`src/rtl/keypad_scan_pkg.sv`:
```
`default_nettype none
// ============================================================================
//  Module      : keypad_scan_pkg
//  Description : Shared constants, FSM state encoding and helper functions
//                for the 4x4 matrix keypad scanner.
//  Revision    : 1.0 - initial release
// ============================================================================
package keypad_scan_pkg;

    localparam int NROWS = 4;
    localparam int NCOLS = 4;
    localparam int KEY_W = 4;
    localparam int NKEYS = NROWS * NCOLS;
    localparam int ROW_W = 2;

    typedef enum logic [0:0] {
        ST_SCAN = 1'b0,
        ST_EMIT = 1'b1
    } state_t;

    // Index of the least-significant set bit; 0 when the vector is empty.
    function automatic logic [KEY_W-1:0] lowest_set(input logic [NKEYS-1:0] v);
        logic [KEY_W-1:0] idx;
        idx = '0;
        for (int i = NKEYS - 1; i >= 0; i--) begin
            if (v[i]) idx = KEY_W'(i);
        end
        return idx;
    endfunction

    // Active-low one-hot drive pattern for a row index.
    function automatic logic [NROWS-1:0] row_drive(input logic [ROW_W-1:0] row);
        return ~(NROWS'(1) << row);
    endfunction

endpackage
`default_nettype wire

```
`src/rtl/keypad_sync.sv`:
```
`default_nettype none
// ============================================================================
//  Module      : keypad_sync
//  Description : Two-flop synchronizer for the asynchronous column lines.
//                Reset presets both stages to 1s (the released level).
//  Ports       : clk  - clock
//                rst  - synchronous active-high reset
//                d    - asynchronous active-low column inputs
//                q    - synchronized column inputs
//  Revision    : 1.0 - initial release
// ============================================================================
module keypad_sync
    import keypad_scan_pkg::*;
(
    input  logic             clk,
    input  logic             rst,
    input  logic [NCOLS-1:0] d,
    output logic [NCOLS-1:0] q
);

    logic [NCOLS-1:0] r_meta;
    logic [NCOLS-1:0] r_sync;

    always_ff @(posedge clk) begin
        if (rst) begin
            r_meta <= '1;
            r_sync <= '1;
        end else begin
            r_meta <= d;
            r_sync <= r_meta;
        end
    end

    assign q = r_sync;

endmodule
`default_nettype wire

```
`src/rtl/keypad_scan.sv`:
```
`default_nettype none
// ============================================================================
//  Module      : keypad_scan
//  Description : 4x4 matrix keypad scanner with frame-level debounce and a
//                valid/ready event stream (one event per changed key).
//  Ports       : clk       - clock, all logic on rising edge
//                rst       - synchronous active-high reset
//                row_n     - active-low row drive, at most one bit low
//                col_n     - active-low column sense (asynchronous)
//                key_code  - event key index, row*4+col
//                key_press - 1 = press, 0 = release
//                key_valid - event available
//                key_ready - consumer accepts the event
//  Revision    : 1.0 - initial release
// ============================================================================
module keypad_scan
    import keypad_scan_pkg::*;
#(
    parameter int clk_freq       = 95000,   // kHz
    parameter int row_per_us     = 100,     // dwell per row, microseconds
    parameter int debounce_scans = 8        // 1..255
) (
    input  logic             clk,
    input  logic             rst,
    output logic [NROWS-1:0] row_n,
    input  logic [NCOLS-1:0] col_n,
    output logic [KEY_W-1:0] key_code,
    output logic             key_press,
    output logic             key_valid,
    input  logic             key_ready
);

    localparam int                DWELL      = clk_freq * row_per_us / 1000;
    localparam int                DWELL_W    = (DWELL > 1) ? $clog2(DWELL) : 1;
    localparam logic [DWELL_W-1:0] DWELL_LAST = DWELL_W'(DWELL - 1);
    localparam logic [ROW_W-1:0]  ROW_LAST   = ROW_W'(NROWS - 1);
    localparam logic [7:0]        DEB        = 8'(debounce_scans);

    state_t             r_state,     w_state_nxt;
    logic [ROW_W-1:0]   r_row,       w_row_nxt;
    logic [DWELL_W-1:0] r_dwell,     w_dwell_nxt;
    logic               r_run,       w_run_nxt;
    logic [NKEYS-1:0]   r_frame,     w_frame_nxt;
    logic [NKEYS-1:0]   r_prev,      w_prev_nxt;
    logic [NKEYS-1:0]   r_committed, w_committed_nxt;
    logic [7:0]         r_stable,    w_stable_nxt;
    logic               r_valid,     w_valid_nxt;
    logic [KEY_W-1:0]   r_code,      w_code_nxt;
    logic               r_press,     w_press_nxt;

    logic [NCOLS-1:0]   w_col_sync;
    logic [KEY_W-1:0]   w_row_slot;
    logic [NKEYS-1:0]   w_frame_full;
    logic [7:0]         w_stable_upd;
    logic               w_xfer;
    logic [NKEYS-1:0]   w_commit_upd;
    logic [NKEYS-1:0]   w_pending;
    logic [KEY_W-1:0]   w_first_idx;
    logic [KEY_W-1:0]   w_next_idx;

    keypad_sync u_sync (
        .clk (clk),
        .rst (rst),
        .d   (col_n),
        .q   (w_col_sync)
    );

    // Frame as it would look with the current row's sample merged in.
    always_comb begin
        w_row_slot   = {r_row, 2'b00};
        w_frame_full = r_frame;
        w_frame_full[w_row_slot +: NCOLS] = ~w_col_sync;
    end

    always_comb begin
        w_stable_upd = 8'd0;
        if (w_frame_full == r_prev) begin
            w_stable_upd = (r_stable >= DEB) ? DEB : r_stable + 8'd1;
        end
    end

    // Committed map after this cycle's transfer; what remains is still owed.
    always_comb begin
        w_xfer       = r_valid & key_ready;
        w_commit_upd = r_committed;
        if (w_xfer) w_commit_upd[r_code] = r_press;
        w_pending    = w_commit_upd ^ r_prev;
    end

    assign w_first_idx = lowest_set(w_frame_full ^ r_committed);
    assign w_next_idx  = lowest_set(w_pending);

    always_comb begin
        w_state_nxt     = r_state;
        w_row_nxt       = r_row;
        w_dwell_nxt     = r_dwell;
        w_run_nxt       = r_run;
        w_frame_nxt     = r_frame;
        w_prev_nxt      = r_prev;
        w_committed_nxt = r_committed;
        w_stable_nxt    = r_stable;
        w_valid_nxt     = r_valid;
        w_code_nxt      = r_code;
        w_press_nxt     = r_press;

        case (r_state)
            ST_SCAN: begin
                if (!r_run) begin
                    // Hold counters for one cycle so row 0 gets a full
                    // dwell once row_n leaves its reset level.
                    w_run_nxt = 1'b1;
                end else if (r_dwell == DWELL_LAST) begin
                    w_dwell_nxt = '0;
                    w_row_nxt   = r_row + ROW_W'(1);
                    w_frame_nxt = w_frame_full;
                    if (r_row == ROW_LAST) begin
                        w_prev_nxt   = w_frame_full;
                        w_stable_nxt = w_stable_upd;
                        if (w_stable_upd == DEB && w_frame_full != r_committed) begin
                            w_state_nxt = ST_EMIT;
                            w_valid_nxt = 1'b1;
                            w_code_nxt  = w_first_idx;
                            w_press_nxt = w_frame_full[w_first_idx];
                        end
                    end
                end else begin
                    w_dwell_nxt = r_dwell + DWELL_W'(1);
                end
            end
            ST_EMIT: begin
                w_committed_nxt = w_commit_upd;
                if (|w_pending) begin
                    w_valid_nxt = 1'b1;
                    w_code_nxt  = w_next_idx;
                    w_press_nxt = r_prev[w_next_idx];
                end else begin
                    w_valid_nxt = 1'b0;
                    w_state_nxt = ST_SCAN;
                    w_row_nxt   = '0;
                    w_dwell_nxt = '0;
                end
            end
            default: begin
                w_state_nxt = ST_SCAN;
                w_valid_nxt = 1'b0;
            end
        endcase
    end

    always_ff @(posedge clk) begin
        if (rst) begin
            r_state     <= ST_SCAN;
            r_row       <= '0;
            r_dwell     <= '0;
            r_run       <= 1'b0;
            r_frame     <= '0;
            r_prev      <= '0;
            r_committed <= '0;
            r_stable    <= 8'd0;
            r_valid     <= 1'b0;
            r_code      <= '0;
            r_press     <= 1'b0;
        end else begin
            r_state     <= w_state_nxt;
            r_row       <= w_row_nxt;
            r_dwell     <= w_dwell_nxt;
            r_run       <= w_run_nxt;
            r_frame     <= w_frame_nxt;
            r_prev      <= w_prev_nxt;
            r_committed <= w_committed_nxt;
            r_stable    <= w_stable_nxt;
            r_valid     <= w_valid_nxt;
            r_code      <= w_code_nxt;
            r_press     <= w_press_nxt;
        end
    end

    assign row_n     = (r_state == ST_SCAN && r_run) ? row_drive(r_row) : '1;
    assign key_valid = r_valid;
    assign key_code  = r_code;
    assign key_press = r_press;

endmodule
`default_nettype wire

```
`config.mk`:
```
export PLATFORM = ihp-sg13g2
export DESIGN_NAME = keypad_scan
export DESIGN_NICKNAME = d
export VERILOG_FILES = /design/src/rtl/keypad_scan_pkg.sv /design/src/rtl/keypad_sync.sv /design/src/rtl/keypad_scan.sv
export SDC_FILE = /design/constraint.sdc
export NUM_CORES = 1
export LEC_CHECK = 0
export BUFFER_PORTS_ARGS = -buffer_cell sg13g2_buf_4
export CAP_MARGIN = 40
export CORE_ASPECT_RATIO = 1.1
export CORE_UTILIZATION = 61
export DETAILED_ROUTE_END_ITERATION = 8
export PLACE_DENSITY = 0.89
export SLEW_MARGIN = 20
export SYNTH_ARGS = -nofsm -noshare
export SYNTH_HDL_FRONTEND = slang
export SYNTH_SLANG_ARGS = --single-unit
```
`constraint.sdc`:
```
create_clock -name clk -period 2.4 [get_ports clk]
set_input_delay 0.24 -clock clk [delete_from_list [all_inputs] [get_ports clk]]
set_output_delay 0.24 -clock clk [all_outputs]
set_load 0.02 [all_outputs]
```
Word-level counts from Yosys, hierarchy flattened
Cells that the tools add are included.
{ "totals": {"register_bits": 88, "rom_bits": 0, "mem_bits_rw": 0, "output_inout_bits": 10, "memories": 0, "in_bits": 7, "latchBits": 0} }
{ "classes": {"n_lt_le_gt_ge": 5, "n_mul": 0, "n_reduce_logical": 10, "shift": 3, "eq_ne": 11, "add_sub_neg": 4, "div_mod_pow": 0, "mux": 75, "bitwise": 6} }
{ "ops": {"columns": ["op", "n"], "rows": [
  ["$mux W4", 38],
  ["$mux W14", 3],
  ["$bwmux W16", 2],
  ["$xor A16 B16 Y16", 2],
  ["$pmux W14 S2", 1],
  ["$mux W1", 17],
  ["$eq A16 B16 Y1", 1],
  ["$mux W16", 1],
  ["$mux W8", 2],
  ["$ne A16 B16 Y1", 1],
  ["$reduce_or A16 Y1", 1],
  ["$shift A4 B6 Y16 const A", 1],
  ["$shiftx A4 B6 Y16", 1],
  ["$lt A4 B5 Y1 const B", 3],
  ["$add A14 B1 Y14 const B", 1],
  ["$eq A14 B14 Y1 const B", 1],
  ["$ne A2 B2 Y1 const B", 5],
  ["$add A8 B1 Y8 const B", 1],
  ["$bmux W1 S4", 2],
  ["$eq A8 B4 Y1 const B", 1],
  ["$ge A8 B4 Y1 const B", 1],
  ["$not A4 Y4", 2],
  ["$pmux W4 S2", 1],
  ["$reduce_and A4 Y1", 2],
  ["other kinds (16)", 23]
]} }

Longest topological paths before layout
Gate-level depths: netlist (run 1).
{ "logic_depth": {"depth_word": 27, "ltp_mapped": 16, "depth_no_buf": 11} }

By module
From an unflattened synthesis (run 1), not the netlist that was laid out.
{ "unflattened": {"cells_unflattened": 752, "hier_area_um2": 10808.3} }
{ "modules_own_cells": {"columns": ["module", "instances", "cells_per_inst", "area_per_inst_um2"], "rows": [
  ["keypad_scan", 1, 735, 10336.5],
  ["keypad_sync", 1, 17, 471.7]
]} }

Worst setup path before layout (run 1)
OpenSTA, ideal clock, no wires.
{ "synth_timing": {"kind": "register -> register", "start": "register r_code[0], in the netlist key_code[0]", "end": "register r_dwell[13]", "setup_slack_ns": 0.128, "n_path_buf": 3, "stages_incl_launch_ff": 15, "setup_ns": 0.122, "t_required_ns": 2.278, "synth_period_minus_slack_ns": 2.272, "arrival_time_ns": 2.151, "cell_sequence": "dfrbpq_1 -> buf_8 -> nand4_1 -> buf_8 -> nor2_2 -> mux2_1 -> xor2_1 -> nor4_2 -> nand4_1 -> mux2_2 -> nor4_2 -> nand4_1 -> buf_4 -> nor3_2 -> mux2_1"} }
{ "synth_via": {"elab_chain_len": 10, "elab_cells_between_ends": 11} }
{ "synth_rtl": {"columns": ["item", "line", "source"], "rows": [
  ["from (decl)", "keypad_scan.sv:48", "logic [KEY_W-1:0] r_code, w_code_nxt;"],
  ["from (signal assigned)", "keypad_scan.sv:173", "r_code <= w_code_nxt;"],
  ["$lt A4 B5 Y1 (implied by the code) / $ge A4 B1 Y1 (equally long branches)", "keypad_scan.sv:86", "if (w_xfer) w_commit_upd[r_code] = r_press;"],
  ["$logic_and A1 B1 Y1 (implied by the code)", "keypad_scan.sv:86", null],
  ["$mux W1 (implied by the code)", "keypad_scan.sv:86", null],
  ["$demux W1 S4 *", "keypad_scan.sv:86", null],
  ["$bwmux W16 *", "keypad_scan.sv:86", null],
  ["$mux W16 *", "keypad_scan.sv:86", null],
  ["$xor A16 B16 Y16 *", "keypad_scan.sv:87", "w_pending = w_commit_upd ^ r_prev;"],
  ["$reduce_or A16 Y1 *", "keypad_scan.sv:132", "if (|w_pending) begin"],
  ["$ne A2 B2 Y1 (no source line) *", null, null],
  ["$reduce_and A2 Y1 (no source line) *", null, null],
  ["to (signal assigned)", "keypad_scan.sv:166", "r_dwell <= w_dwell_nxt;"],
  ["to (decl)", "keypad_scan.sv:41", "logic [DWELL_W-1:0] r_dwell, w_dwell_nxt;"]
]} }
Mark *: on every way between the ends. The rest lies on a longest branch, timed or not.
A chain may end at the register's enable or synchronous reset.

Final worst setup path (run 1)
{ "layout_timing": {"start": "register r_valid, in the netlist key_valid", "end": "register r_dwell[10]"} }
{ "layout_via": {"elab_chain_len": 6} }
{ "layout_rtl": {"columns": ["item", "line", "source"], "rows": [
  ["from (decl)", "keypad_scan.sv:47", "logic r_valid, w_valid_nxt;"],
  ["from (signal assigned)", "keypad_scan.sv:172", "r_valid <= w_valid_nxt;"],
  ["$and A1 B1 Y1", "keypad_scan.sv:84", "w_xfer = r_valid & key_ready;"],
  ["$mux W16", "keypad_scan.sv:86", null],
  ["$xor A16 B16 Y16", "keypad_scan.sv:87", null],
  ["$reduce_or A16 Y1", "keypad_scan.sv:132", null],
  ["$ne A2 B2 Y1 (no source line)", null, null],
  ["$reduce_and A2 Y1 (no source line)", null, null]
]} }
Every way passes these cells.

==> flow_metrics.py, run 1 <==
metrics = {
    "layout": {
        "seq_area_um2": 4120,
        "drive_gt1_share_pct": 7.41,
        "syn2layout_area_growth_pct": 14.8,
        "multiInputGateArea_um2": 6840,
        "final_cells": 1025,
        "insertedDiodeCount": 0,
        "final_core_util_pct": 71.9,
        "final_nets": 1022,
        "fillers": 869,
    },
    "clocking": {
        "insertion_delay_ps": 300,
        "clock_path_buffers": 2,
        "htreeDepth": 4,
        "path_clk_slew_ps": 30,
        "hold_buffers": 0,
        "cts_tree": "built",
        "clock-sinks": 84,
        "cts_buffers": 17,
        "cts_root_buf": "buf_8",
    },
    "worst_setup_path": {
        "arrival_ps": 2520,
        "worstPathCellList": "nand3b_1, buf_2, buf_1, nor3_1, mux2_1, xor2_1, nor3_2, nand4_1, mux2_2, nor4_2, nand4_1, buf_2, buf_1, xor2_1, nor2_1",
        "r2r-end": "r_dwell[10]",
        "required_ps": 2580,
        "slowest_stage": "dfrbpq_2",
        "path_max_fanout": 8,
        "ff2ff_path_depth": 15,
        "reg2reg_slack_ps": 60,
        "path_delay_family": "simple AND/OR/NAND/NOR gates",
        "worstSetupPathType": "reg2reg",
        "critPathBufInv": 4,
        "crit-reg2reg-launch": "key_valid",
        "slowest_delay_ps": 220,
        "crit_path_start_kind": "flip-flop",
        "cp-end-kind": "flip-flop",
    },
    "run_status": {
        "status": "complete, but fails checks",
        "violations": "max-fanout violations",
    },
    "logic_synthesis": {
        "synthTopCellsByArea": "dfrbpq_1 (34%), a21oi_1 (6.9%), o21ai_1 (4.8%), nand2_1 (4.6%), nor2_1 (4.4%)",
        "syn_inst": 871,
        "synth.most_common_cell": "a21oi_1",
        "synth-seq-cells": 84,
        "seq_area_frac_synth_pct": 34.4,
        "yosys.cell_types.count": 39,
        "synth_common_cells": "a21oi_1 (91), dfrbpq_1 (84), nand2_1 (76)",
        "synth_top_cell_area_share_pct": 34.4,
        "syn_area_um2": 12000,
        "synthFlopType": "dfrbpq_1",
        "yosysTopAreaCell": "dfrbpq_1",
        "post_synth.cell_area_avg_um2": 13.7,
        "yosysWarnings": 1,
    },
    "drt": {
        "drt_iter0_markers": 667,
        "drt-pass1-iter-count": 5,
        "drt-metal2-wl_um": 12700,
        "via_per_inst": 6.52,
        "wl_metal4_um": 2790,
        "wl_per_cell_um": 25.7,
        "wl_metal3_um": 10800,
        "drc": 0,
        "wl_um": 26300,
        "vias": 6685,
        "drtAntennaViolNets": 0,
    },
    "placement": {
        "dp_hpwl_um": 19700,
        "gp_congestion": 0.544,
        "pre_cts_slack_ps": -14.8,
        "portBuffers": 16,
        "placed_cells": 985,
    },
    "timing": {
        "fin_ws_ps": 64.5,
        "clock_skew_ps": 10.7,
        "fmax_mhz": 428,
        "hold_violations": 0,
        "finalMaxSlewViolations": 0,
        "worst_slew_pin_slew_ps": 311,
        "setup_violations": 0,
        "period_minus_slack_ps": 2340,
        "slew_headroom_pct": 87.6,
        "period_share_pct": 97.3,
        "drv_fanout": 1,
    },
    "power": {
        "p_per_area_nw_per_um2": 255,
        "power_frac_seq_pct": 54.2,
        "clockPowerShare_pct": 42.7,
        "p_leak_nw": 419,
        "switching_share_pct": 16.0,
        "p_int_w": 0.00294,
        "p_comb_share_pct": 3.1,
        "peakVddDrop_mv": 6.51,
        "switchingPower_w": 0.000559,
    },
    "floorplan": {
        "n_tap_cell": 0,
        "die_h_um": 182,
        "top_level_ports": 17,
        "row_count": 38,
        "die_area_um2": 30600,
        "core_area_um2": 19100,
        "initial_core_util_pct": 62.6,
        "die_width_um": 168,
    },
    "run": {
        "drv_cap": 0,
    },
    "global_routing": {
        "grt_pass1_wl_um": 40900,
        "antenna_found_initial": 0,
        "grtUsageTotal_pct": 11.6,
        "use_metal2_pct": 30.2,
        "use_metal3_pct": 16.7,
        "grt_pass1_vias": 6234,
        "grt.busiest_layer": "Metal2",
        "grt.overflow.total": 0,
        "metal4_usage_pct": 1.03,
        "grt_max_degree": 17,
    },
    "min_path": {
        "hold_path_end": "r_stable[2]",
        "hold_start": "rst",
        "whs_path_depth": 2,
        "hold_class": "in2reg",
    },
}
-- layout by cell type (no fill, tap or decap), types with 16 or more instances in the layout --
master,synthesis,routed
o21ai_1,63,63
mux2_1,27,27
dfrbpq_1,84,79
or2_1,32,32
nor2_1,72,72
nor2b_1,29,27
nand3_1,21,21
tiehi,1,84
nor3_1,27,26
buf_4,7,18
a21oi_1,91,91
inv_1,40,52
xor2_1,21,21
buf_1,56,93
nand2b_1,44,43
nand2_1,76,76
buf_16,0,16
nor4_1,20,19
-- what timing repair did --
item | CTS | global route
setup endpoints to repair | 0 | 12
hold endpoints to repair | 0 | 0
resized for setup | 0 | 11
setup buffers | 0 | 11
-- power by group through the flow --
stage               Combinational (W)  Clock (W)  Sequential (W)
floorplan                   0.0000723          0         0.00191
global placement            0.0000967          0         0.00191
detailed placement          0.0000991          0         0.00191
CTS                          0.000100    0.00151         0.00190
global route                 0.000119    0.00157         0.00190
finish                       0.000108    0.00150         0.00190
-- registers in the layout (all words and copies together) (netlist names) --
name,flops
r_stable,4
r_dwell,14
r_row,2
key_code,4
r_prev,16
key_press,1
r_state,1
r_run,1
r_frame,16
u_sync.q,4
key_valid,1
u_sync.r_meta,4
r_committed,16
-- layer usage --
layer / vias to the layer above / part of all wire (%)
Metal5: - / 0.24
Metal4: 15 / 11
Metal3: 420 / 41
Metal2: 2990 / 48
Metal1: 3260 / -
-- stage by stage --
stage	hold slack, ps	total power [W]	instance area (um^2)	setup TNS [ps]
floorplan	266	0.00198	12600	0
global placement	268	0.00201	12800	0
detailed placement	273	0.00201	12800	-14.8
CTS	90.7	0.00351	13600	0
global route	79.0	0.00358	13700	-80.4
finish	100	0.00350	13700	0
-- worst max path at each step --
stage,from,end,slack (ps),cells past startpoint
floorplan,key_code[0],r_dwell[13],130,14
global placement,key_ready,r_dwell[10],80,15
detailed placement,key_ready,r_dwell[10],-10,14
CTS,key_valid,r_dwell[10],30,14
global route,key_valid,r_dwell[10],-40,14
finish,key_valid,r_dwell[10],60,15
-- final cells by class --
class                   count  area share [%]
clock inverters            12           0.476
clock buffers              17            5.46
tie cells                  84            4.44
flip-flops and latches     84            30.1
repair buffers            125            8.06
inverters                  41            1.64
multi-input cells         662            49.9
-- logic make-up after synthesis --
group           Yosys count  share of synthesized area, %
xor+xnor                 35                          4.25
buf+inv                 124                          8.50
mux                      34                          6.18
flops                    84                          34.4
compound gates          185                          14.9
simple gates            408                          31.7
other cells               1                        0.0607
(Power assumes the default switching activity.)
==> inputs of run 2 (changes only) <==
--- a/config.mk
+++ b/config.mk
@@ -8,9 +8,10 @@
 export BUFFER_PORTS_ARGS = -buffer_cell sg13g2_buf_4
 export CAP_MARGIN = 40
 export CORE_ASPECT_RATIO = 1.1
-export CORE_UTILIZATION = 61
+export CORE_UTILIZATION = 57
 export DETAILED_ROUTE_END_ITERATION = 8
-export PLACE_DENSITY = 0.89
+export MAX_ROUTING_LAYER = Metal4
+export PLACE_DENSITY = 0.78
 export SLEW_MARGIN = 20
 export SYNTH_ARGS = -nofsm -noshare
 export SYNTH_HDL_FRONTEND = slang
==> constraint.sdc (replaced) <==
create_clock -name clk -period 1.95 [get_ports clk]
set_input_delay 0.195 -clock clk [delete_from_list [all_inputs] [get_ports clk]]
set_output_delay 0.195 -clock clk [all_outputs]
set_load 0.02 [all_outputs]
==> run 2 against run 1 <==
- the flow finishes with violations (max-fanout violations, negative setup slack)
- sequential cell count unchanged
- largest cell class unchanged
- sequential power up 23%
- power up 25%
- clock power up 25%
- die area up 5.6%
- critical path depth down 1
- hold slack worse by 25 ps
- count of clock-buffer cells in the layout up 3
- routed wire length up 16%
- first-iteration DRC count up 6.7%
- worst setup slack worse by 490 ps
==> flow_metrics.py, run 2 (synthesized netlist as in run 1, its figures left out) <==
metrics = {
    "worst_setup_path": {
        "ff2ff_path_depth": 14,
        "required_ps": 2130,
        "crit_path_start_kind": "flip-flop",
        "arrival_ps": 2550,
        "cp-end-kind": "flip-flop",
        "path_max_fanout": 8,
        "worstSetupPathType": "reg2reg",
    },
    "drt": {
        "drtAntennaViolNets": 0,
        "wl_metal4_um": 3390,
        "via_per_inst": 6.18,
        "wl_metal3_um": 12300,
        "drc": 0,
        "drt-pass1-iter-count": 5,
        "wl_per_cell_um": 25.2,
        "drt-metal2-wl_um": 14900,
        "drt_iter0_markers": 712,
        "wl_um": 30600,
        "vias": 7512,
        "routed.top_layer": "Metal4",
    },
    "layout": {
        "final_core_util_pct": 76.9,
        "syn2layout_area_growth_pct": 30.7,
        "final_nets": 1209,
        "mostFrequentLayoutCells": "buf_1 (232), a21oi_1 (87), tiehi (84), dfrbpq_1 (78), nand2_1 (76)",
        "insertedDiodeCount": 0,
        "final_common_cell": "buf_1",
        "final_cells": 1215,
        "top_regs": "r_committed (16), r_frame (16), r_prev (16)",
        "drive_gt1_share_pct": 12.8,
    },
    "power": {
        "p_leak_nw": 406,
        "p_total_w": 0.00436,
        "peakVddDrop_mv": 8.67,
        "p_per_area_nw_per_um2": 280,
    },
    "min_path": {
        "hold_class": "in2reg",
        "whs_path_depth": 2,
    },
    "timing": {
        "clock_skew_ps": 3.90,
        "fmax_mhz": 422,
        "slew_headroom_pct": 87.8,
        "finalMaxSlewViolations": 0,
        "fin_ws_ps": -422,
        "period_share_pct": 122,
        "worst_slew_pin_slew_ps": 306,
        "rsz0062_at_grt": "yes",
        "period_minus_slack_ps": 2370,
        "hold_violations": 0,
        "drv_fanout": 1,
        "setup_violations": 22,
    },
    "clocking": {
        "clock-sinks": 84,
        "htreeDepth": 4,
        "cts_root_buf": "buf_8",
        "hold_buffers": 0,
        "cts_tree": "built",
        "path_clk_slew_ps": 30,
        "clock_path_buffers": 2,
        "cts_buffers": 17,
        "insertion_delay_ps": 300,
    },
    "floorplan": {
        "core_area_um2": 20300,
        "top_level_ports": 17,
        "die_h_um": 187,
        "row_count": 39,
        "n_tap_cell": 0,
        "die_area_um2": 32300,
        "initial_core_util_pct": 58.8,
        "die_width_um": 173,
    },
    "placement": {
        "portBuffers": 16,
        "placed_cells": 1153,
        "dp_hpwl_um": 21900,
        "gp_congestion": 0.639,
        "pre_cts_slack_ps": -342,
    },
    "global_routing": {
        "grtUsageTotal_pct": 17.7,
        "grt_max_degree": 17,
        "grt.overflow.total": 0,
        "grt_pass1_vias": 7046,
        "antenna_found_initial": 0,
        "grt_pass1_wl_um": 46600,
    },
    "run_status": {
        "status": "complete, but fails checks",
        "violations": "max-fanout violations, negative setup slack",
    },
    "run": {
        "drv_cap": 0,
    },
}
[run 2: cell types whose count changed in the layout (fill, tap and decap cells not counted), sizes merged]
cell  previous run  this run
buf            142       332
[run 2: metal layers]
metal	vias up	GRT usage, %
Metal3	521	17.7
Metal2	3348	34.2
Metal4	0	1.03
Metal1	3643	-
Metal5	-	-
[run 2: final timing paths]
path | slack, ps | to | start
worst min register to register | 280 | u_sync.q[2] | u_sync.r_meta[2]
worst min-delay path | 80 | u_sync.r_meta[1] | col_n[1]
worst max-delay path | -420 | r_dwell[13] | key_code[1]
worst max register to register | -420 | r_dwell[13] | key_code[1]
[run 2: timing repair]
action | CTS | global route
resized for setup | 35 | 28
setup buffers | 21 | 13
pin swaps | 23 | 27
setup endpoints to repair | 19 | 25
[run 2: worst max-delay path, stage by stage, from the launching register on]
cell and delay (ps):
dfrbpq_2 190, nand3b_1 110, buf_4 120, buf_8 90
nor3_2 90, mux2_1 200, xor2_1 140, nor4_2 140
nand4_1 230, mux2_2 210, nor4_2 180, nand4_1 160
buf_2 120, nor3_2 90, mux2_1 180
[run 2: power by group]
group | internal, W | switching, W
registers | 0.00233 | 0.00000707
logic | 0.0000581 | 0.0000925
clock network | 0.00126 | 0.000614
total | 0.00365 | 0.000714
[run 2: layout make-up]
class,count,area [um^2]
fill,854,4690
tie,84,610
sequential,84,4130
clock buffer,20,771
multi-input combinational,662,7010
clock inverter,12,65.3
inverter,41,225
timing repair buffer,312,2810
[run 2: stage by stage]
stage	hold WS [ps]	setup TNS (ps)	area (um^2)
global placement	268	-2510	14200
detailed placement	271	-3820	14200
floorplan	266	-410	12600
finish	75.1	-4930	15600
global route	51.3	-7290	15600
CTS	61.0	-2090	15400
